The PDK used here is IHP SG13G2 with a modified .lib file: the timing, capacitance and power values were changed, while the .lef, .gds and wire RC files are unchanged. All results below are for the modified .lib, and differ from what the original PDK gives.

===== config.mk =====
export PLATFORM = ihp-sg13g2
export DESIGN_NAME = pipe_hazard_ctrl
export DESIGN_NICKNAME = d
export VERILOG_FILES = /design/src/rtl/pipe_ctrl_pkg.sv /design/src/rtl/pipe_hazard_cmp.sv /design/src/rtl/pipe_hazard_ctrl.sv
export SDC_FILE = /design/constraint.sdc
export NUM_CORES = 1
export LEC_CHECK = 0
export BUFFER_PORTS_ARGS = -buffer_cell sg13g2_buf_2
export CAP_MARGIN = 20
export CELL_PAD_IN_SITES_DETAIL_PLACEMENT = 1
export CELL_PAD_IN_SITES_GLOBAL_PLACEMENT = 2
export CORE_AREA = 20 20 130 101
export DETAILED_ROUTE_END_ITERATION = 10
export DIE_AREA = 0 0 150 121
export LIB_FILES = /design/modified/sg13g2_stdcell_typ_1p20V_25C.lib
export PLACE_DENSITY_LB_ADDON = 0.1
export SETUP_SLACK_MARGIN = 0.05
export SLEW_MARGIN = 30
export SYNTH_ARGS = -nofsm -noshare
export SYNTH_HDL_FRONTEND = slang
export SYNTH_HIERARCHICAL = 1
export SYNTH_SLANG_ARGS = --single-unit

===== constraint.sdc =====
create_clock -name clk -period 5.7 [get_ports clk]
set_input_delay 1.14 -clock clk [delete_from_list [all_inputs] [get_ports clk]]
set_output_delay 1.14 -clock clk [all_outputs]
set_load 0.1 [all_outputs]

===== src/rtl/pipe_ctrl_pkg.sv =====
// pipe_ctrl_pkg: shared types and constants for the pipeline hazard controller
package pipe_ctrl_pkg;
   localparam int REG_ADDR_W = 4;
   localparam logic [REG_ADDR_W-1:0] REG_ZERO = 4'h0;
   typedef enum logic [1:0] {RUN = 2'd0, DWAIT = 2'd1, HALT = 2'd2} state_t;
endpackage


===== src/rtl/pipe_hazard_cmp.sv =====
// pipe_hazard_cmp: flags a load in EX whose destination is read by the instruction in ID
module pipe_hazard_cmp
   import pipe_ctrl_pkg::*;
(
   input  logic [REG_ADDR_W-1:0] id_p0_addr,
   input  logic [REG_ADDR_W-1:0] id_p1_addr,
   input  logic                  id_p0_used,
   input  logic                  id_p1_used,
   input  logic [REG_ADDR_W-1:0] ex_dst_addr,
   input  logic                  ex_we,
   input  logic                  ex_mem_re,
   output logic                  load_use
);
   assign load_use = ex_mem_re & ex_we & (ex_dst_addr != REG_ZERO) &
                     ((id_p0_used & (id_p0_addr == ex_dst_addr)) |
                      (id_p1_used & (id_p1_addr == ex_dst_addr)));
endmodule


===== src/rtl/pipe_hazard_ctrl.sv =====
// pipe_hazard_ctrl: stall/flush sequencer for the IF_ID/ID_EX/EX_MEM/MEM_WB pipeline
module pipe_hazard_ctrl
   import pipe_ctrl_pkg::*;
#(
   parameter int TIMEOUT = 256,
   parameter int CNT_W   = 16
) (
   input  logic                  clk,
   input  logic                  rst_n,
   input  logic [REG_ADDR_W-1:0] id_p0_addr,
   input  logic [REG_ADDR_W-1:0] id_p1_addr,
   input  logic                  id_p0_used,
   input  logic                  id_p1_used,
   input  logic [REG_ADDR_W-1:0] ex_dst_addr,
   input  logic                  ex_we,
   input  logic                  ex_mem_re,
   input  logic                  ex_mispredict,
   input  logic                  mem_req,
   input  logic                  mem_rdy,
   input  logic                  imem_rdy,
   input  logic                  stat_clr,
   output logic                  pc_hold,
   output logic                  pc_redirect,
   output logic                  stall_if_id,
   output logic                  stall_id_ex,
   output logic                  flush_id_ex,
   output logic                  stall_ex_mem,
   output logic                  stall_mem_wb,
   output logic                  mem_err,
   output logic [CNT_W-1:0]      stall_cycles
);
   localparam int TMO_W = (TIMEOUT > 2) ? $clog2(TIMEOUT) : 1;
   state_t           state;
   logic             flush_pend;
   logic [TMO_W-1:0] tmo_cnt;
   logic             load_use;
   logic             dwait;
   logic             tmo_hit;

   pipe_hazard_cmp u_cmp (
      .id_p0_addr (id_p0_addr),
      .id_p1_addr (id_p1_addr),
      .id_p0_used (id_p0_used),
      .id_p1_used (id_p1_used),
      .ex_dst_addr(ex_dst_addr),
      .ex_we      (ex_we),
      .ex_mem_re  (ex_mem_re),
      .load_use   (load_use)
   );

   assign dwait   = mem_req & ~mem_rdy;
   assign tmo_hit = dwait & (tmo_cnt == TMO_W'(TIMEOUT - 1));

   // priority decode: reset, halt/data wait, mispredict, pending flush, ID/IF stalls
   always_comb begin
      pc_hold      = 1'b0;
      pc_redirect  = 1'b0;
      stall_if_id  = 1'b0;
      stall_id_ex  = 1'b0;
      flush_id_ex  = 1'b0;
      stall_ex_mem = 1'b0;
      stall_mem_wb = 1'b0;
      if (!rst_n) begin
         pc_hold = 1'b1;
      end else if (state == HALT || dwait) begin
         pc_hold      = 1'b1;
         stall_if_id  = 1'b1;
         stall_id_ex  = 1'b1;
         stall_ex_mem = 1'b1;
         stall_mem_wb = 1'b1;
      end else if (ex_mispredict) begin
         pc_redirect = 1'b1;
         flush_id_ex = 1'b1;
      end else if (flush_pend) begin
         flush_id_ex = 1'b1;
      end else if (load_use || !imem_rdy) begin
         pc_hold     = 1'b1;
         stall_if_id = 1'b1;
         flush_id_ex = 1'b1;
      end
   end

   // FSM, wait timeout and second flush cycle; HALT is left only through reset
   always_ff @(posedge clk or negedge rst_n) begin
      if (!rst_n) begin
         state      <= RUN;
         flush_pend <= 1'b0;
         tmo_cnt    <= '0;
         mem_err    <= 1'b0;
      end else if (state != HALT) begin
         state      <= tmo_hit ? HALT : dwait ? DWAIT : RUN;
         tmo_cnt    <= dwait ? tmo_cnt + 1'b1 : '0;
         mem_err    <= mem_err | tmo_hit;
         flush_pend <= dwait ? flush_pend : ex_mispredict;
      end
   end

   // saturating count of PC-hold cycles, clear has priority
   always_ff @(posedge clk or negedge rst_n) begin
      if (!rst_n)
         stall_cycles <= '0;
      else if (stat_clr)
         stall_cycles <= '0;
      else if (pc_hold && !(&stall_cycles))
         stall_cycles <= stall_cycles + 1'b1;
   end
endmodule


===== ihp-sg13g2_excerpts/config.mk =====
# Excerpt of ihp-sg13g2/config.mk
# A value set with ?= is a default, which the design's own settings replace.
export DONT_USE_CELLS += \
sg13g2_lgcp_1 \
sg13g2_sighold \
sg13g2_slgcp_1 \
sg13g2_dfrbp_2
export CORE_MARGIN ?= 17.5
export PLACE_DENSITY ?= 0.65
export MIN_ROUTING_LAYER    ?= Metal2
export MAX_ROUTING_LAYER    ?= Metal5

===== ihp-sg13g2_excerpts/tech.lef =====
# Excerpt of ihp-sg13g2/lef/sg13g2_tech.lef
LAYER Metal2
  TYPE ROUTING ;
  DIRECTION VERTICAL ;
  PITCH 0.48 ;
  WIDTH 0.20 ;
END Metal2
LAYER Metal3
  TYPE ROUTING ;
  DIRECTION HORIZONTAL ;
  PITCH 0.42 ;
  WIDTH 0.20 ;
END Metal3
LAYER Metal4
  TYPE ROUTING ;
  DIRECTION VERTICAL ;
  PITCH 0.48 ;
  WIDTH 0.20 ;
END Metal4
LAYER Metal5
  TYPE ROUTING ;
  DIRECTION HORIZONTAL ;
  PITCH 0.42 ;
  WIDTH 0.20 ;
END Metal5
# Excerpt of ihp-sg13g2/lef/sg13g2_stdcell.lef
SITE CoreSite
  CLASS CORE ;
  SIZE 0.48 BY 3.78 ;
END CoreSite

===== ihp-sg13g2_excerpts/setRC.tcl =====
# Excerpt of ihp-sg13g2/setRC.tcl
# kohm/um and pF/um, for estimates until the routed wires are extracted.
set_layer_rc -layer Metal2 -resistance 2.53519E-03 -capacitance 1.69121E-04
set_layer_rc -layer Metal3 -resistance 1.54329E-03 -capacitance 1.82832E-04
set_layer_rc -layer Metal4 -resistance 6.31424E-04 -capacitance 1.66454E-04
set_layer_rc -layer Metal5 -resistance 6.84051E-04 -capacitance 8.57431E-05
set_wire_rc -signal -resistance 2.07259E-03 -capacitance 1.73072E-04
set_wire_rc -clock -resistance 2.48603E-03 -capacitance 1.44812E-04

===== ihp-sg13g2_excerpts/modified/cells.lib =====
/* Modified .lib (not the original IHP SG13G2 values) */
/* Excerpt of the modified library that the flow read. It holds, for a selection of cell families,
   the type with the most total area after synthesis of the first run. It also covers part of the
   worst setup path after layout of the first run. Delay tables are given for some arcs of that
   path, cut to the rows and columns near its slews and loads. Where several tables fit an arc's
   edges, the slowest sets its delay; tables that set no delay on this path are left out. Further
   tables are examples, with their first few index points only. Everything else is left out. */
/* /design/modified/sg13g2_stdcell_typ_1p20V_25C.lib (modified) */
library (sg13g2_stdcell_typ_1p20V_25C) {
  delay_model : table_lookup;
  capacitive_load_unit (1,pf);
  leakage_power_unit : "1pW";
  time_unit : "1ns";
  voltage_unit : "1V";
  nom_voltage : 1.2;
  power_lut_template (POWER_7x7ds1) {
    variable_1 : input_transition_time;
    variable_2 : total_output_net_capacitance;
  }
  lu_table_template (TIMING_DELAY_7x7ds1) {
    variable_1 : input_net_transition;
    variable_2 : total_output_net_capacitance;
  }
  power_lut_template (passive_POWER_7x1ds1) {
    variable_1 : input_transition_time;
  }
  cell (sg13g2_a21oi_1) {
    area : 9.072;
    cell_leakage_power : 75.5548;
    pin (Y) {
      direction : "output";
      function : "!((A1*A2)+B1)";
      timing () {
        related_pin : "A2";
        timing_sense : negative_unate;
        timing_type : combinational;
        cell_rise (TIMING_DELAY_7x7ds1) {
          index_1 ("0.0186, 0.0966, 0.174");
          index_2 ("0.001, 0.0234, 0.039");
          values ( \
            "0.0631873, 0.214419, 0.318318", \
            "0.0955932, 0.252583, 0.356644", \
            "0.115156, 0.284597, 0.38966" \
          );
        }
      }
    }
    pin (A1) {
      direction : "input";
      capacitance : 0.00298378;
      rise_capacitance : 0.00295606;
      fall_capacitance : 0.0030115;
    }
    pin (A2) {
      direction : "input";
      capacitance : 0.003019;
      rise_capacitance : 0.00306486;
      fall_capacitance : 0.00297313;
    }
    pin (B1) {
      direction : "input";
      capacitance : 0.00284951;
      rise_capacitance : 0.00291931;
      fall_capacitance : 0.00277971;
    }
  }
  cell (sg13g2_and2_1) {
    area : 9.072;
    cell_leakage_power : 183.021;
    pin (X) {
      direction : "output";
      function : "(A*B)";
      timing () {
        related_pin : "A";
        timing_sense : positive_unate;
        timing_type : combinational;
        cell_rise (TIMING_DELAY_7x7ds1) {
          index_1 ("0.0186, 0.0966, 0.174");
          index_2 ("0.001, 0.0234, 0.039");
          values ( \
            "0.0676235, 0.137784, 0.182361", \
            "0.100457, 0.17161, 0.216109", \
            "0.122003, 0.193999, 0.238729" \
          );
        }
      }
    }
    pin (A) {
      direction : "input";
      capacitance : 0.00340703;
      rise_capacitance : 0.00340946;
      fall_capacitance : 0.00340459;
    }
    pin (B) {
      direction : "input";
      capacitance : 0.0033984;
      rise_capacitance : 0.00346993;
      fall_capacitance : 0.00332687;
    }
  }
  cell (sg13g2_buf_1) {
    area : 7.2576;
    cell_leakage_power : 92.6663;
    pin (X) {
      direction : "output";
      function : "A";
    }
    pin (A) {
      direction : "input";
      capacitance : 0.00314611;
      rise_capacitance : 0.00318689;
      fall_capacitance : 0.00310533;
    }
  }
  cell (sg13g2_buf_2) {
    area : 9.072;
    pin (X) {
      direction : "output";
      function : "A";
      timing () {
        related_pin : "A";
        timing_sense : positive_unate;
        timing_type : combinational;
        cell_fall (TIMING_DELAY_7x7ds1) {
          index_1 ("0.0186, 0.0966, 0.174");
          index_2 ("0.001, 0.0468");
          values ( \
            "0.0659315, 0.132373", \
            "0.105115, 0.172961", \
            "0.130877, 0.20078" \
          );
        }
      }
    }
    pin (A) {
      direction : "input";
      capacitance : 0.00364077;
      rise_capacitance : 0.00370157;
      fall_capacitance : 0.00357997;
    }
  }
  cell (sg13g2_dfrbpq_1) {
    area : 48.9888;
    cell_leakage_power : 479.885;
    pin (Q) {
      direction : "output";
      function : "IQ";
      timing () {
        related_pin : "CLK";
        timing_sense : non_unate;
        timing_type : rising_edge;
        cell_rise (TIMING_DELAY_7x7ds1) {
          index_1 ("0.0186, 0.0966");
          index_2 ("0.001, 0.0234");
          values ( \
            "0.254789, 0.361136", \
            "0.316029, 0.423314" \
          );
        }
      }
    }
    pin (CLK) {
      direction : "input";
      capacitance : 0.00340671;
      rise_capacitance : 0.0036523;
      fall_capacitance : 0.00312018;
      internal_power () {
        rise_power (passive_POWER_7x1ds1) {
          index_1 ("0.0186, 0.0966, 0.174");
          values ( \
            "0.0101631, 0.00980766, 0.00983195" \
          );
        }
      }
    }
    pin (D) {
      direction : "input";
      capacitance : 0.00174613;
      rise_capacitance : 0.00173372;
      fall_capacitance : 0.00175856;
    }
    pin (RESET_B) {
      direction : "input";
      capacitance : 0.00625659;
      rise_capacitance : 0.00626881;
      fall_capacitance : 0.00624641;
    }
    ff (IQ,IQN) {
      clear : "RESET_B'";
      clocked_on : "CLK";
      next_state : "D";
    }
  }
  cell (sg13g2_inv_1) {
    area : 5.4432;
    cell_leakage_power : 81.2741;
    pin (Y) {
      direction : "output";
      function : "!(A)";
      timing () {
        related_pin : "A";
        timing_sense : negative_unate;
        timing_type : combinational;
        cell_rise (TIMING_DELAY_7x7ds1) {
          index_1 ("0.0186, 0.0966");
          index_2 ("0.001, 0.0234");
          values ( \
            "0.0310527, 0.128194", \
            "0.0601484, 0.192342" \
          );
        }
      }
    }
    pin (A) {
      direction : "input";
      capacitance : 0.00378503;
      rise_capacitance : 0.00385334;
      fall_capacitance : 0.00371674;
    }
  }
  cell (sg13g2_mux2_1) {
    area : 18.144;
    cell_leakage_power : 169.974;
    pin (X) {
      direction : "output";
      function : "(!S*A0)+(S*A1)";
      timing () {
        related_pin : "A0";
        timing_sense : positive_unate;
        timing_type : combinational;
        cell_rise (TIMING_DELAY_7x7ds1) {
          index_1 ("0.0186, 0.0966, 0.174");
          index_2 ("0.001, 0.0234");
          values ( \
            "0.0940926, 0.1782", \
            "0.136389, 0.220893", \
            "0.165171, 0.250739" \
          );
        }
      }
      internal_power () {
        related_pin : "S";
        rise_power (POWER_7x7ds1) {
          index_1 ("0.0186, 0.0966");
          index_2 ("0.001, 0.0234, 0.039");
          values ( \
            "0.00717065, 0.00747132, 0.00749305", \
            "0.00709849, 0.00738392, 0.00743005" \
          );
        }
      }
    }
    pin (A0) {
      direction : "input";
      capacitance : 0.00311422;
      rise_capacitance : 0.00316177;
      fall_capacitance : 0.00306665;
    }
    pin (A1) {
      direction : "input";
      capacitance : 0.00323076;
      rise_capacitance : 0.00327813;
      fall_capacitance : 0.0031834;
    }
    pin (S) {
      direction : "input";
      capacitance : 0.00565635;
      rise_capacitance : 0.00570818;
      fall_capacitance : 0.00560451;
    }
  }
  cell (sg13g2_nand2_1) {
    area : 7.2576;
    cell_leakage_power : 77.9958;
    pin (Y) {
      direction : "output";
      function : "!(A*B)";
    }
    pin (A) {
      direction : "input";
      capacitance : 0.00378057;
      rise_capacitance : 0.00383521;
      fall_capacitance : 0.00372593;
    }
    pin (B) {
      direction : "input";
      capacitance : 0.00390134;
      rise_capacitance : 0.0040558;
      fall_capacitance : 0.00374686;
    }
  }
  cell (sg13g2_nand3_1) {
    area : 9.072;
    pin (Y) {
      direction : "output";
      function : "!(A*B*C)";
      timing () {
        related_pin : "B";
        timing_sense : negative_unate;
        timing_type : combinational;
        cell_fall (TIMING_DELAY_7x7ds1) {
          index_1 ("0.0186, 0.0966, 0.174");
          index_2 ("0.001, 0.0234");
          values ( \
            "0.0538479, 0.190529", \
            "0.0800939, 0.225296", \
            "0.0974013, 0.257157" \
          );
        }
      }
    }
    pin (A) {
      direction : "input";
      capacitance : 0.0037725;
      rise_capacitance : 0.00381962;
      fall_capacitance : 0.00372538;
    }
    pin (B) {
      direction : "input";
      capacitance : 0.00394243;
      rise_capacitance : 0.00408053;
      fall_capacitance : 0.00380433;
    }
    pin (C) {
      direction : "input";
      capacitance : 0.00390271;
      rise_capacitance : 0.00406133;
      fall_capacitance : 0.0037441;
    }
  }
  cell (sg13g2_nor2_1) {
    area : 7.2576;
    cell_leakage_power : 105.313;
    pin (Y) {
      direction : "output";
      function : "!(A+B)";
      internal_power () {
        related_pin : "B";
        rise_power (POWER_7x7ds1) {
          index_1 ("0.0186, 0.0966");
          index_2 ("0.001, 0.0234, 0.039");
          values ( \
            "0.00234026, 0.00277798, 0.00278061", \
            "0.00225287, 0.00251261, 0.00254983" \
          );
        }
      }
    }
    pin (A) {
      direction : "input";
      capacitance : 0.00307109;
      rise_capacitance : 0.0030423;
      fall_capacitance : 0.00309987;
    }
    pin (B) {
      direction : "input";
      capacitance : 0.00294825;
      rise_capacitance : 0.0030227;
      fall_capacitance : 0.00287379;
    }
  }
  cell (sg13g2_nor2b_1) {
    area : 9.072;
    pin (Y) {
      direction : "output";
      function : "!(A+!B_N)";
      timing () {
        related_pin : "A";
        timing_sense : negative_unate;
        timing_type : combinational;
        cell_fall (TIMING_DELAY_7x7ds1) {
          index_1 ("0.0186, 0.0966, 0.174");
          index_2 ("0.001, 0.0234");
          values ( \
            "0.021209, 0.0715011", \
            "0.0417868, 0.116194", \
            "0.0528469, 0.149526" \
          );
        }
      }
    }
    pin (A) {
      direction : "input";
      capacitance : 0.00295271;
      rise_capacitance : 0.00302735;
      fall_capacitance : 0.00287808;
    }
    pin (B_N) {
      direction : "input";
      capacitance : 0.00228859;
      rise_capacitance : 0.00231909;
      fall_capacitance : 0.0022581;
    }
  }
  cell (sg13g2_o21ai_1) {
    area : 9.072;
    cell_leakage_power : 157.034;
    pin (Y) {
      direction : "output";
      function : "!((A1+A2)*B1)";
      timing () {
        related_pin : "A1";
        timing_sense : negative_unate;
        timing_type : combinational;
        cell_rise (TIMING_DELAY_7x7ds1) {
          index_1 ("0.0186, 0.0966");
          index_2 ("0.001, 0.0234, 0.039");
          values ( \
            "0.0815466, 0.272825, 0.4038", \
            "0.116325, 0.312359, 0.44368" \
          );
        }
      }
    }
    pin (A1) {
      direction : "input";
      capacitance : 0.00502361;
      rise_capacitance : 0.00516163;
      fall_capacitance : 0.00488559;
    }
    pin (A2) {
      direction : "input";
      capacitance : 0.00497749;
      rise_capacitance : 0.00525603;
      fall_capacitance : 0.00469895;
    }
    pin (B1) {
      direction : "input";
      capacitance : 0.00478235;
      rise_capacitance : 0.00491643;
      fall_capacitance : 0.00464826;
    }
  }
  cell (sg13g2_or4_1) {
    area : 14.5152;
    cell_leakage_power : 96.805;
    pin (X) {
      direction : "output";
      function : "(A+B+C+D)";
      timing () {
        related_pin : "A";
        timing_sense : positive_unate;
        timing_type : combinational;
        cell_rise (TIMING_DELAY_7x7ds1) {
          index_1 ("0.0186, 0.0966, 0.174");
          index_2 ("0.001, 0.0234");
          values ( \
            "0.0871395, 0.176976", \
            "0.142713, 0.232352", \
            "0.181115, 0.272347" \
          );
        }
      }
    }
    pin (A) {
      direction : "input";
      capacitance : 0.0031313;
      rise_capacitance : 0.00314723;
      fall_capacitance : 0.00311536;
    }
    pin (B) {
      direction : "input";
      capacitance : 0.00302155;
      rise_capacitance : 0.00306402;
      fall_capacitance : 0.00297909;
    }
    pin (C) {
      direction : "input";
      capacitance : 0.00298191;
      rise_capacitance : 0.0030436;
      fall_capacitance : 0.00292024;
    }
    pin (D) {
      direction : "input";
      capacitance : 0.00288257;
      rise_capacitance : 0.00300875;
      fall_capacitance : 0.00275639;
    }
  }
  cell (sg13g2_xor2_1) {
    area : 14.5152;
    cell_leakage_power : 171.88;
    pin (X) {
      direction : "output";
      function : "(A^B)";
      timing () {
        related_pin : "A";
        timing_sense : positive_unate;
        timing_type : combinational;
        when : "!B";
        cell_fall (TIMING_DELAY_7x7ds1) {
          index_1 ("0.0186, 0.0966, 0.174");
          index_2 ("0.001, 0.0234, 0.039");
          values ( \
            "0.107818, 0.183504, 0.227063", \
            "0.143396, 0.220329, 0.264104", \
            "0.167308, 0.246373, 0.29045" \
          );
        }
      }
    }
    pin (A) {
      direction : "input";
      capacitance : 0.00649216;
      rise_capacitance : 0.00656942;
      fall_capacitance : 0.00641487;
    }
    pin (B) {
      direction : "input";
      capacitance : 0.00580324;
      rise_capacitance : 0.00589495;
      fall_capacitance : 0.00571153;
    }
  }
}

The following results are with the modified .lib, not the original.
* After elaboration in Yosys (flattened, before gate mapping)
Cells that the tools add are included.
Word-level totals: register bits 28, output and inout port bits 24, input bits 23
Operators by class: add/subtract/negate cells 2, bitwise logic cells 11, reductions and logical operators 9, mux-type cells 20, equality and inequality tests 5
Operator list (count):
- $mux W16 | 2
- $add A16 B1 Y16 const B | 1
- $mux W1 | 16
- $reduce_and A16 Y1 | 1
- $add A8 B1 Y8 const B | 1
- $eq A4 B4 Y1 | 2
- $eq A8 B8 Y1 const B | 1
- $mux W8 | 1
- $and A1 B1 Y1 | 7
- $reduce_bool A4 Y1 | 1
- $eq A2 B2 Y1 const B | 1
- $logic_not A1 Y1 | 2
- $logic_or A1 B1 Y1 | 2
- $mux W2 | 1
- $ne A2 B2 Y1 const B | 1
- $not A1 Y1 | 2
- $or A1 B1 Y1 | 2
- $reduce_and A2 Y1 | 1
- $reduce_bool A2 Y1 | 1
- $logic_and A1 B1 Y1 | 1

* Depth between registers and ports, before layout
Gate-level depths: netlist of the first run.
depth after elaboration 13, gate-level depth with buffers 10, mapped depth without buffers 9

* By module
Netlist of the first run, hierarchy kept.
By module, submodules not included:
- pipe_hazard_ctrl | area an instance 2696.2 µm², instances 1, sequential area each 1371.7 µm², cells an instance 163
- pipe_hazard_cmp | area an instance 199.6 µm², instances 1, sequential area each 0.0 µm², cells an instance 15

* Least setup slack after synthesis of the first run
OpenSTA, ideal clock, no wires.
path type input port to output port, start point input port mem_rdy, end point output port stall_id_ex, cell stages on the path 4, slack 1937 ps, buffers on the path 1, data required time 4560 ps, arrival time 2623 ps, cells stage by stage nand2b_2 and2_1 nor2_1 buf_1
On the way: longest elaborated chain between the ends 5
RTL lines:
- start, declared | RTL line pipe_hazard_ctrl.sv:19 | input logic mem_rdy,
- $not A1 Y1 | RTL line pipe_hazard_ctrl.sv:51 | assign dwait = mem_req & ~mem_rdy;
- $and A1 B1 Y1 | RTL line pipe_hazard_ctrl.sv:51
- $logic_or A1 B1 Y1 | RTL line pipe_hazard_ctrl.sv:65 | end else if (state == HALT || dwait) begin
- $mux W1 (2 in series)
- end, declared | RTL line pipe_hazard_ctrl.sv:25 | output logic stall_id_ex,
Every way passes these cells.

* Worst setup path after layout of the first run
start point input port ex_dst_addr[2], end point output port stall_if_id
On the way: longest elaborated chain between the ends 10, elaborated cells between the ends (all ways) 14, classes of those cells 2 x eq/ne; 5 x mux; 5 x bitwise; 2 x reduce/logical
RTL lines:
- start, declared | RTL line pipe_hazard_ctrl.sv:14 | input logic [REG_ADDR_W-1:0] ex_dst_addr,
- $eq A4 B4 Y1 (on tied branches) | RTL line pipe_hazard_cmp.sv:15, pipe_hazard_cmp.sv:16
- $and A1 B1 Y1 (on tied branches) | RTL line pipe_hazard_cmp.sv:15, pipe_hazard_cmp.sv:16
- $or A1 B1 Y1 | RTL line pipe_hazard_cmp.sv:15 | ((id_p0_used & (id_p0_addr == ex_dst_addr)) |
- $and A1 B1 Y1 * | RTL line pipe_hazard_cmp.sv:14 | assign load_use = ex_mem_re & ex_we & (ex_dst_addr != REG_ZERO) &
- net load_use | RTL line pipe_hazard_ctrl.sv:36 | logic load_use;
- $logic_or A1 B1 Y1 * | RTL line pipe_hazard_ctrl.sv:76 | end else if (load_use || !imem_rdy) begin
- $mux W1 * | RTL line pipe_hazard_ctrl.sv:76
- $mux W1 * | RTL line pipe_hazard_ctrl.sv:74 | end else if (flush_pend) begin
- $mux W1 * | RTL line pipe_hazard_ctrl.sv:71 | end else if (ex_mispredict) begin
- $mux W1 * | RTL line pipe_hazard_ctrl.sv:65
- $mux W1 * | RTL line pipe_hazard_ctrl.sv:63 | if (!rst_n) begin
- end, declared | RTL line pipe_hazard_ctrl.sv:24 | output logic stall_if_id,
Mark *: on every way through the listed nets, which the timed path passes. The rest lies on a longest branch.

* The excerpt's cells in the synthesized netlist of the first run
Cells by type:
- dfrbpq_1 | count 28, area of all instances 1371.7 µm²
- mux2_1 | count 10, area of all instances 181.4 µm²
- nor2_1 | count 20, area of all instances 145.2 µm²
- o21ai_1 | count 13, area of all instances 117.9 µm²
- nand2_1 | count 16, area of all instances 116.1 µm²
- xor2_1 | count 8, area of all instances 116.1 µm²
- a21oi_1 | count 10, area of all instances 90.7 µm²
- nor2b_1 | count 10, area of all instances 90.7 µm²
- nand3_1 | count 9, area of all instances 81.6 µm²
- and2_1 | count 4, area of all instances 36.3 µm²
- inv_1 | count 6, area of all instances 32.7 µm²
- buf_1 | count 4, area of all instances 29.0 µm²
- or4_1 | count 2, area of all instances 29.0 µm²
- buf_2 | count 1, area of all instances 9.1 µm²
- types not in the excerpt (17) | count 37, area of all instances 448.1 µm²
- all cells | count 178, area of all instances 2895.7 µm²

* Worst setup path after layout of the first run, arc by arc
Extracted parasitics: loads include the wires, and delays are computed at the effective capacitance, not at the whole load.
Launch: path type input port to output port, input arrival 1.1400 ns
Arcs:
- buf_2 | arc A -> X, edge in and out fall -> fall, input wire delay 0.0001 ns, input transition 0.0002 ns, load 0.0200 pF, arc delay 0.0840 ns
- xor2_1 | arc A -> X, edge in and out fall -> fall, input wire delay 0.0002 ns, input transition 0.0452 ns, load 0.0067 pF, arc delay 0.1393 ns
- nor3_2 | arc A -> Y, edge in and out fall -> rise, input wire delay 0.0000 ns, input transition 0.0738 ns, load 0.0085 pF, arc delay 0.1176 ns
- nand3_1 | arc B -> Y, edge in and out rise -> fall, input wire delay 0.0001 ns, input transition 0.0915 ns, load 0.0061 pF, arc delay 0.1114 ns
- a21oi_1 | arc A2 -> Y, edge in and out fall -> rise, input wire delay 0.0001 ns, input transition 0.0792 ns, load 0.0044 pF, arc delay 0.1123 ns
- nor2b_1 | arc A -> Y, edge in and out rise -> fall, input wire delay 0.0000 ns, input transition 0.0780 ns, load 0.0083 pF, arc delay 0.0592 ns
- nand2b_1 | arc A_N -> Y, edge in and out fall -> fall, input wire delay 0.0001 ns, input transition 0.0413 ns, load 0.0284 pF, arc delay 0.1905 ns
- a21oi_1 | arc A1 -> Y, edge in and out fall -> rise, input wire delay 0.0001 ns, input transition 0.1747 ns, load 0.0046 pF, arc delay 0.1282 ns
- buf_2 | arc A -> X, edge in and out rise -> rise, input wire delay 0.0000 ns, input transition 0.0825 ns, load 0.1052 pF, arc delay 0.2572 ns
At the end point: arrival time 2.3425 ns, data required time 4.5600 ns, slack 2.2175 ns

The following results are with the modified .lib, not the original.
==> reports/metrics.yaml, run 1 <==
seq_area_frac_synth: 0.4737
dr.pass1.iters: 4
rsz0062_at_grt: "no"
syn_nets: 201
cts_setup_buffers: 0
critPathKind: "in2out"
dp.cells: 227
drtAntennaViolNets: 0
cts_made_buffers: 5
numPortBuffers: 46
taps: 0
critical_path_arrival_ps: 2340
synthTopCellsByArea: "dfrbpq_1 47%, mux2_1 6.3%, nor2_1 5.0%"
drive_gt1_frac: 0.2457
p_switching_mw: 0.07172
drt_wl_total_mm: 6.338
crit_fanout: 6
drc: 0
rows: 20
netlist_instances: 178
clock_path_buffers: 2
synthToLayoutAreaGrowth_pct: 17.36
drv_cap: 0
tns_ps: 0
cts_resized: 0
worstPathRequired_ps: 4560
fin_nets: 257
clkLatencyLatePin_ps: 230
grt_pass1_wl_mm: 10.12
routedWlPerCell_um: 27.32
min_delay_path_depth: 2
slew_viol_final: 0
fin_crit_ps: 3483
gr-total-overflow: 0
track_usage: 0.04990
pwr-share-clk: 0.206
power_leakage_nw: 234.7
hold_buffers: 0
antennaDiodeCount: 0
postLayoutCellArea_mm2: 0.003398
finClkSkew_ps: 2.229
drv_fanout: 0
syn_area_mm2: 0.002896
die_y_um: 121
synth_top_area_share: 0.4737
placed_cell_area_mm2: 0.003326
reg2reg_depth: 6
status: "finished, final reports clean"
synth_cell_types: 31
cts_tree: "done"
netlist.top_cell.by_area: "dfrbpq_1"
nFillCells: 588
place.gp.congestion: 0.5653
switching_share: 0.2087
dp_hpwl_mm: 5.159
combPwrFrac: 0.097
grt_max_degree: 9
h-tree-depth: 2
cts_sinks: 28
fin_util: 0.4107
core_region_area_mm2: 0.008274
internal_power_mw: 0.2716
drt_iter0_markers: 42
vdd_drop_max_uv: 1043
total_power_mw: 0.3436
viasPerCell: 6.129
tightest_slew_ps: 398.8
ys_seq_elements: 28
clockRootBuffer: "buf_4"
hold_violations: 0
hold_class: "reg2reg"
seqPwrFrac: 0.697
ys_warn_count: 4
die_w_um: 150
syn_area_per_cell_um2: 16.27
critPathLaunchType: "primary input"
min_period_over_period: 0.6110
cellPowerDensity_mw_per_mm2: 101.1
setup_violations: 0
die_area_mm2: 0.01815
instances_no_fill: 232
relSlewSlack: 0.8410
vias: 1422
grt_pass1_vias: 1523
antenna_found_initial: 0
fmaxAchievable_ghz: 0.2872
clkTransAtPathRegs_ps: 60
end_kind: "output port"
initial_core_util: 0.3500
io_pins: 47
## state kept, by name, summed over array words and instances (netlist names)
name / flops
stall_cycles: 16
tmo_cnt: 8
state: 2
flush_pend: 1
mem_err: 1
## path summary, 6_finish.rpt
check | startpoint | end | slack [ps]
max | ex_dst_addr[2] | stall_if_id | 2220
max in group asynchronous | rst_n | state[1] | 3580
min reg2reg | mem_err | mem_err | 490
max reg2reg | stall_cycles[0] | stall_cycles[12] | 3830
min in group asynchronous | rst_n | tmo_cnt[4] | 1250
min | mem_err | mem_err | 490
## cell usage after synthesis
library cell	instances
dfrbpq_1	28
nor2_1	20
nand2_1	16
o21ai_1	13
a21oi_1	10
mux2_1	10
nor2b_1	10
nand3_1	9
nor3_1	8
xor2_1	8
inv_1	6
nand4_1	5
xnor2_1	5
and2_1	4
buf_1	4
nand2b_1	2
nand2b_2	2
nor3_2	2
nor4_1	2
or3_1	2
or4_1	2
a21o_1	1
a221oi_1	1
a22oi_1	1
and3_1	1
and3_2	1
and4_1	1
and4_2	1
buf_2	1
buf_4	1
nand3b_1	1
## power by group through the flow
stage,clock [mW],combinational [mW],sequential [mW]
global route,0.0801,0.0359,0.239
floorplan,0,0.0154,0.248
CTS,0.0740,0.0338,0.239
detailed placement,0,0.0336,0.243
global placement,0,0.0328,0.243
finish,0.0709,0.0333,0.239
## routing by layer
metal,routed length (um),global-route usage,up-vias,share of wire
Metal4,52,0,0,0.0082
Metal3,3095,0.08666,12,0.49
Metal2,3191,0.1163,664,0.50
Metal5,0,0,-,0
Metal1,-,-,746,-
## critical path: stages
cell and delay, ps:
buf_2 80, xor2_1 140, nor3_2 120, nand3_1 110, a21oi_1 110, nor2b_1 60, nand2b_1 190, a21oi_1 130
buf_2 260
## placed cells by master, fill, tap and decap left out, types with 6 or more instances in the layout
master and count:
mux2_1 10, nor2b_1 10, dfrbpq_1 28, o21ai_1 13, nor2_1 20, buf_2 46
inv_1 6, nand2_1 16, nand3_1 9, nor3_1 8, xor2_1 8, a21oi_1 10
buf_1 9
## area by class of cell
type                            instances  area [um2]  share of cell area
Sequential cell                        28        1372              0.4036
Clock buffer                            5       72.58             0.02136
Multi-Input combinational cell        138        1439              0.4234
Timing Repair Buffer                   55       482.6              0.1420
Inverter                                6       32.66            0.009610
## logic make-up after synthesis
group           count (synthesis)  synth area share
xor+xnor                       13           0.06516
buf+inv                        12           0.02945
simple gates                   89            0.2838
mux                            10           0.06266
flops                          28            0.4737
compound gates                 26           0.08520
## metrics by stage
step / hold WS [ps] / worst slack, ps
3_5_place_dp: 471.3 / 2211
3_3_place_gp: 465.1 / 2284
2_1_floorplan: 461.3 / 1937
4_1_cts: 501.2 / 2202
5_1_grt: 537.9 / 2068
6_report: 491.4 / 2217
Power figures use the tool's default switching activity.
==> inputs of run 2 (changes only) <==
--- a/config.mk
+++ b/config.mk
@@ -9,9 +9,9 @@
 export CAP_MARGIN = 20
 export CELL_PAD_IN_SITES_DETAIL_PLACEMENT = 1
 export CELL_PAD_IN_SITES_GLOBAL_PLACEMENT = 2
-export CORE_AREA = 20 20 130 101
+export CORE_AREA = 20 20 137 105
 export DETAILED_ROUTE_END_ITERATION = 10
-export DIE_AREA = 0 0 150 121
+export DIE_AREA = 0 0 157 125
 export LIB_FILES = /design/modified/sg13g2_stdcell_typ_1p20V_25C.lib
 export PLACE_DENSITY_LB_ADDON = 0.1
 export SETUP_SLACK_MARGIN = 0.05
==> constraint.sdc (replaced) <==
create_clock -name clk -period 2.9 [get_ports clk]
set_input_delay 0.58 -clock clk [delete_from_list [all_inputs] [get_ports clk]]
set_output_delay 0.58 -clock clk [all_outputs]
set_load 0.1 [all_outputs]
The following results are with the modified .lib, not the original.
==> run 2 against run 1 <==
Final cell count stayed put. Clock skew grew 6.7 ps. Largest cell class unchanged. Utilization is 4.4 points lower. Power increased by 97%. Largest power group unchanged. Critical endpoint unchanged. Critical path type unchanged. Critical path depth did not move. Highest routed layer unchanged. Routed wire length shrank 0.24%. First-iteration DRC count down 38%. Count of clock-buffer cells in the layout unchanged. Die area increased by 8.1%. Setup slack worse by 1600 ps.
==> reports/metrics.yaml, run 2 (synthesis gave the netlist of run 1 again) <==
slew_viol_final: 0  # unchanged
nFillCells: 672  # +14%
grt_max_degree: 9  # unchanged
tns_ps: 0  # unchanged
fin_util: 0.3670  # -0.04371
cts_tree: "done"
finClkSkew_ps: 8.940  # +6.711 ps
r2r-end: "stall_cycles[12]"
h-tree-depth: 2  # unchanged
routedWlPerCell_um: 27.25  # -0.24%
power_leakage_nw: 281.0  # +20%
worstPathRequired_ps: 2320  # -2240 ps
io_pins: 47  # unchanged
cellPowerDensity_mw_per_mm2: 199.2  # +97%
initial_core_util: 0.3128  # -0.03724
rsz0062_at_grt: "no"
antenna_found_initial: 0  # unchanged
drc: 0  # unchanged
hold_class: "reg2reg"
placed_cell_area_mm2: 0.003326  # unchanged
place_ws_ps: 514.3  # -1697 ps
dp_hpwl_mm: 5.187  # +0.54%
fin_nets: 257  # unchanged
status: "finished, final reports clean"
drv_cap: 0  # unchanged
dr.pass1.iters: 2  # -2
vdd_drop_max_uv: 3306  # +220%
rows: 21  # +5.0%
critPathKind: "in2out"
instances_no_fill: 232  # unchanged
viasPerCell: 6.009  # -2.0%
place.gp.congestion: 0.5702  # +0.87%
setup_violations: 0  # unchanged
reg2reg_depth: 6  # unchanged
track_usage: 0.04473  # -0.005173
startpoint: "ex_dst_addr[1]"
fmaxAchievable_ghz: 0.4288
tightest_slew_ps: 372.9  # -25.85 ps
numPortBuffers: 46  # unchanged
crit-reg2reg-launch: "stall_cycles[0]"
final_common_cell: "buf_2"
multiInputGateArea_mm2: 0.001439  # unchanged
clkTransAtPathRegs_ps: 60  # about the same
die_w_um: 157  # +4.7%
grt_pass1_wl_mm: 9.936  # -1.8%
relSlewSlack: 0.8513  # +0.01031
metal2Wirelength_mm: 3.221  # +0.94%
grt_pass1_vias: 1559  # +2.4%
crit_end: "stall_if_id"
drt_iter0_markers: 26  # -38%
seq_area_mm2: 0.001372  # unchanged
cts_sinks: 28  # unchanged
antennaDiodeCount: 0  # unchanged
drive_gt1_frac: 0.2457  # unchanged
die_area_mm2: 0.01963  # +8.1%
drtAntennaViolNets: 0  # unchanged
total_power_mw: 0.6771  # +97%
wl_metal4_um: 18  # -65%
fin_crit_ps: 2332
cts_made_buffers: 5  # unchanged
clkLatencyLatePin_ps: 230  # about the same
finalWorstSetupSlack_ps: 568.1  # -1649 ps
synthToLayoutAreaGrowth_pct: 17.36  # unchanged
cts_resized: 0  # unchanged
critPathLaunchType: "primary input"
end_kind: "output port"
hold_buffers: 0  # unchanged
drt_wl_total_mm: 6.323  # -0.24%
reg_top3: "stall_cycles x16, tmo_cnt x8, state x2"
cts_setup_buffers: 0  # unchanged
wl_metal3_mm: 3.084  # -0.36%
taps: 0  # unchanged
gr-total-overflow: 0  # unchanged
layout_common_cells: "46 x buf_2, 28 x dfrbpq_1, 20 x nor2_1, 16 x nand2_1, 13 x o21ai_1"
vias: 1394  # -2.0%
core_region_area_mm2: 0.009259  # +12%
hold_violations: 0  # unchanged
critical_path_arrival_ps: 1750  # -590 ps
largest_reg_flops: 16  # unchanged
fin_hold_ws_ps: 508.5  # +17.04 ps
dp.cells: 227  # unchanged
min_period_over_period: 0.8041
crit_fanout: 6  # unchanged
clockRootBuffer: "buf_4"
drv_fanout: 0  # unchanged
largest_register: "stall_cycles"
clock_path_buffers: 2  # unchanged
reg2reg_slack_ps: 1030  # -2800 ps
postLayoutCellArea_mm2: 0.003398  # unchanged
die_y_um: 125  # +3.3%
## run 2: cell counts in the layout (fill, tap and decap cells not counted)
No cell type changed its count.
## run 2: power by group
part / total [mW] / internal, mW / switching [mW]
Sequential: 0.470 / 0.467 / 0.00305
Combinational: 0.0654 / 0.0198 / 0.0456
Clock: 0.141 / 0.0468 / 0.0944
Total: 0.677 / 0.534 / 0.143
## run 2: worst min-delay path by stage
stage                          start          endpoint  slack, ps  cells past startpoint
final                        mem_err           mem_err        510                      2
after global routing        stat_clr  stall_cycles[15]        540                      2
after CTS                 flush_pend        flush_pend        520                      1
after detailed placement  flush_pend        flush_pend        480                      1
after global placement       mem_err           mem_err        470                      2
after floorplan           flush_pend        flush_pend        460                      1
## run 2: metal layers
metal	up-vias	global-route usage	share of wire
Metal1	751	-	-
Metal2	633	0.1041	0.51
Metal3	10	0.07744	0.49
Metal4	0	0	0.0028
Metal5	-	0	0
## run 2: cell type report
type                            count  area share
Clock buffer                        5     0.02136
Sequential cell                    28      0.4036
Timing Repair Buffer               55      0.1420
Inverter                            6    0.009610
Multi-Input combinational cell    138      0.4234
## run 2: critical path: stages
cell and delay, ps:
buf_2 90, xor2_1 150, nor3_2 100, nand3_1 90, a21oi_1 100, nor2b_1 60
nand2b_1 190, a21oi_1 130, buf_2 270
==> inputs of run 3 (changes only) <==
--- a/config.mk
+++ b/config.mk
@@ -9,9 +9,9 @@
 export CAP_MARGIN = 20
 export CELL_PAD_IN_SITES_DETAIL_PLACEMENT = 1
 export CELL_PAD_IN_SITES_GLOBAL_PLACEMENT = 2
-export CORE_AREA = 20 20 137 105
+export CORE_AREA = 20 20 132 102
 export DETAILED_ROUTE_END_ITERATION = 10
-export DIE_AREA = 0 0 157 125
+export DIE_AREA = 0 0 152 122
 export LIB_FILES = /design/modified/sg13g2_stdcell_typ_1p20V_25C.lib
 export PLACE_DENSITY_LB_ADDON = 0.1
 export SETUP_SLACK_MARGIN = 0.05
==> constraint.sdc (replaced) <==
create_clock -name clk -period 2.4 [get_ports clk]
set_input_delay 0.48 -clock clk [delete_from_list [all_inputs] [get_ports clk]]
set_output_delay 0.48 -clock clk [all_outputs]
set_load 0.1 [all_outputs]
The following results are with the modified .lib, not the original.
==> run 3 against run 2 <==
Register-to-register slack worse by 440 ps. Non-clock buffer count stayed put. Setup slack worse by 310 ps. Sequential power is 21% higher. Design area is 0.11% higher. Global-route usage is 0.45 points higher. Critical endpoint unchanged. Final cell count stayed put. Count of clock-buffer cells in the layout stayed put. Largest power group unchanged. Flip-flop and latch count stayed put. Utilization is 3.5 points higher.
==> reports/metrics.yaml, run 3 (synthesis gave the netlist of run 1 again) <==
viasPerCell: 6.004  # about the same
drt_iter0_markers: 53  # +100%
drc: 0  # unchanged
layout_common_cells: "46 x buf_2, 28 x dfrbpq_1, 19 x nor2_1, 16 x nand2_1, 13 x o21ai_1"
rows: 20  # -4.8%
switching_share: 0.2085  # -0.002715
vdd_drop_max_uv: 2244  # -32%
routedWlPerCell_um: 27.72  # +1.7%
hold_violations: 0  # unchanged
reg2reg_slack_ps: 590  # -440 ps
finalWorstSetupSlack_ps: 258.5  # -309.6 ps
drv_fanout: 0  # unchanged
seqPwrFrac: 0.697  # +0.003
hold_class: "in2reg"
cts_sinks: 28  # unchanged
hold_end: "stall_cycles[15]"
r2r-end: "stall_cycles[2]"
fin_nets: 257  # unchanged
grt_max_degree: 9  # unchanged
largest_reg_flops: 16  # unchanged
reg2reg_depth: 5  # -1
cts_setup_buffers: 0  # unchanged
place.gp.congestion: 0.5722  # +0.35%
taps: 0  # unchanged
reg_top3: "stall_cycles x16, tmo_cnt x8, state x2"
end_kind: "output port"
core_region_area_mm2: 0.008455  # -8.7%
postLayoutCellArea_mm2: 0.003402  # +0.11%
grt_pass1_wl_mm: 10.20  # +2.6%
die_area_mm2: 0.01854  # -5.5%
cts_made_buffers: 5  # unchanged
gr-total-overflow: 0  # unchanged
grt_pass1_vias: 1530  # -1.9%
track_usage: 0.04920  # +0.004476
tns_ps: 0  # unchanged
rsz0062_at_grt: "no"
placed_cell_area_mm2: 0.003329  # +0.11%
slew_viol_final: 0  # unchanged
finClkSkew_ps: 2.512  # -6.428 ps
die_y_um: 122  # -2.4%
final_common_cell: "buf_2"
worstPathRequired_ps: 1920  # -400 ps
critPathLaunchType: "primary input"
antennaDiodeCount: 0  # unchanged
fin_crit_ps: 2142
vias: 1393  # -0.072%
min_from: "stat_clr"
drtAntennaViolNets: 0  # unchanged
clockRootBuffer: "buf_4"
numPortBuffers: 46  # unchanged
cellPowerDensity_mw_per_mm2: 239.8  # +20%
pwr-share-clk: 0.206  # -0.003
dp_hpwl_mm: 5.238  # +1.0%
relSlewSlack: 0.8532  # +0.001944
cts_tree: "done"
fmaxAchievable_ghz: 0.4670
clkTransAtPathRegs_ps: 60  # about the same
cts_resized: 0  # unchanged
hold_buffers: 0  # unchanged
die_w_um: 152  # -3.2%
crit_fanout: 6  # unchanged
place_ws_ps: 185.6  # -328.7 ps
dr.pass1.iters: 5  # +3
min_period_over_period: 0.8923
h-tree-depth: 2  # unchanged
antenna_found_initial: 0  # unchanged
min_delay_path_depth: 2  # unchanged
critPathKind: "in2out"
setup_violations: 0  # unchanged
clkLatencyLatePin_ps: 230  # about the same
combPwrFrac: 0.097  # about the same
initial_core_util: 0.3425  # +0.02973
clock_path_buffers: 2  # unchanged
fin_util: 0.4024  # +0.03532
tightest_slew_ps: 368.1  # -4.873 ps
internal_power_mw: 0.6454  # +21%
synthToLayoutAreaGrowth_pct: 17.48
io_pins: 47  # unchanged
largest_register: "stall_cycles"
fin_hold_ws_ps: 461.2  # -47.28 ps
critical_path_arrival_ps: 1660  # -90 ps
drive_gt1_frac: 0.2500  # +0.004310
status: "finished, final reports clean"
crit-reg2reg-launch: "stall_cycles[6]"
drv_cap: 0  # unchanged
p_switching_mw: 0.1701  # +19%
power_leakage_nw: 243.8  # -13%
drt_wl_total_mm: 6.430  # +1.7%
## run 3: cell count changes in the layout (fill, tap and decap cells not counted)
cell	previous run	this run
nor2_1	20	19
nor2_2	0	1
## run 3: final cells by class
type / instances / area [um2]
inverter: 6 / 32.66
multi-input combinational: 138 / 1442
sequential: 28 / 1372
fill: 606 / 5053
clock buffer: 5 / 72.58
timing repair buffer: 55 / 482.6
## run 3: per-stage QoR
step	total power, mW	cells
CTS	0.8232	232
global route	0.8455	232
finish	0.8157	232
detailed placement	0.6585	227
global placement	0.6562	227
floorplan	0.6266	178
## run 3: metal layers
metal	vias to the layer above	wire, um	part of all wire	GRT usage
Metal4	0	62	0.0096	0
Metal1	748	-	-	-
Metal3	16	3005	0.47	0.07854
Metal5	-	0	0	0
Metal2	629	3363	0.52	0.1252
## run 3: worst max-delay path by stage
stage / start / endpoint / slack, ps / cells past startpoint
after global placement: ex_dst_addr[3] / stall_cycles[3] / 240 / 10
after detailed placement: ex_dst_addr[2] / stall_cycles[3] / 190 / 10
after CTS: ex_dst_addr[2] / stall_if_id / 230 / 9
after floorplan: ex_dst_addr[2] / stall_if_id / 90 / 7
after global routing: ex_dst_addr[0] / stall_if_id / 140 / 9
final: ex_dst_addr[2] / stall_if_id / 260 / 9
## run 3: worst max-delay path, stage by stage
cell and delay, ps:
buf_2 80, xor2_1 140, nor3_2 100, nand3_1 90, a21oi_1 110, nor2b_1 60
nand2b_1 170, a21oi_1 150, buf_2 270
## run 3: power groups by stage
stage	logic, mW	registers [mW]	clock network [mW]
detailed placement	0.0804	0.578	0
global route	0.0856	0.568	0.192
CTS	0.0805	0.568	0.174
global placement	0.0783	0.578	0
finish	0.0790	0.569	0.168
floorplan	0.0367	0.590	0
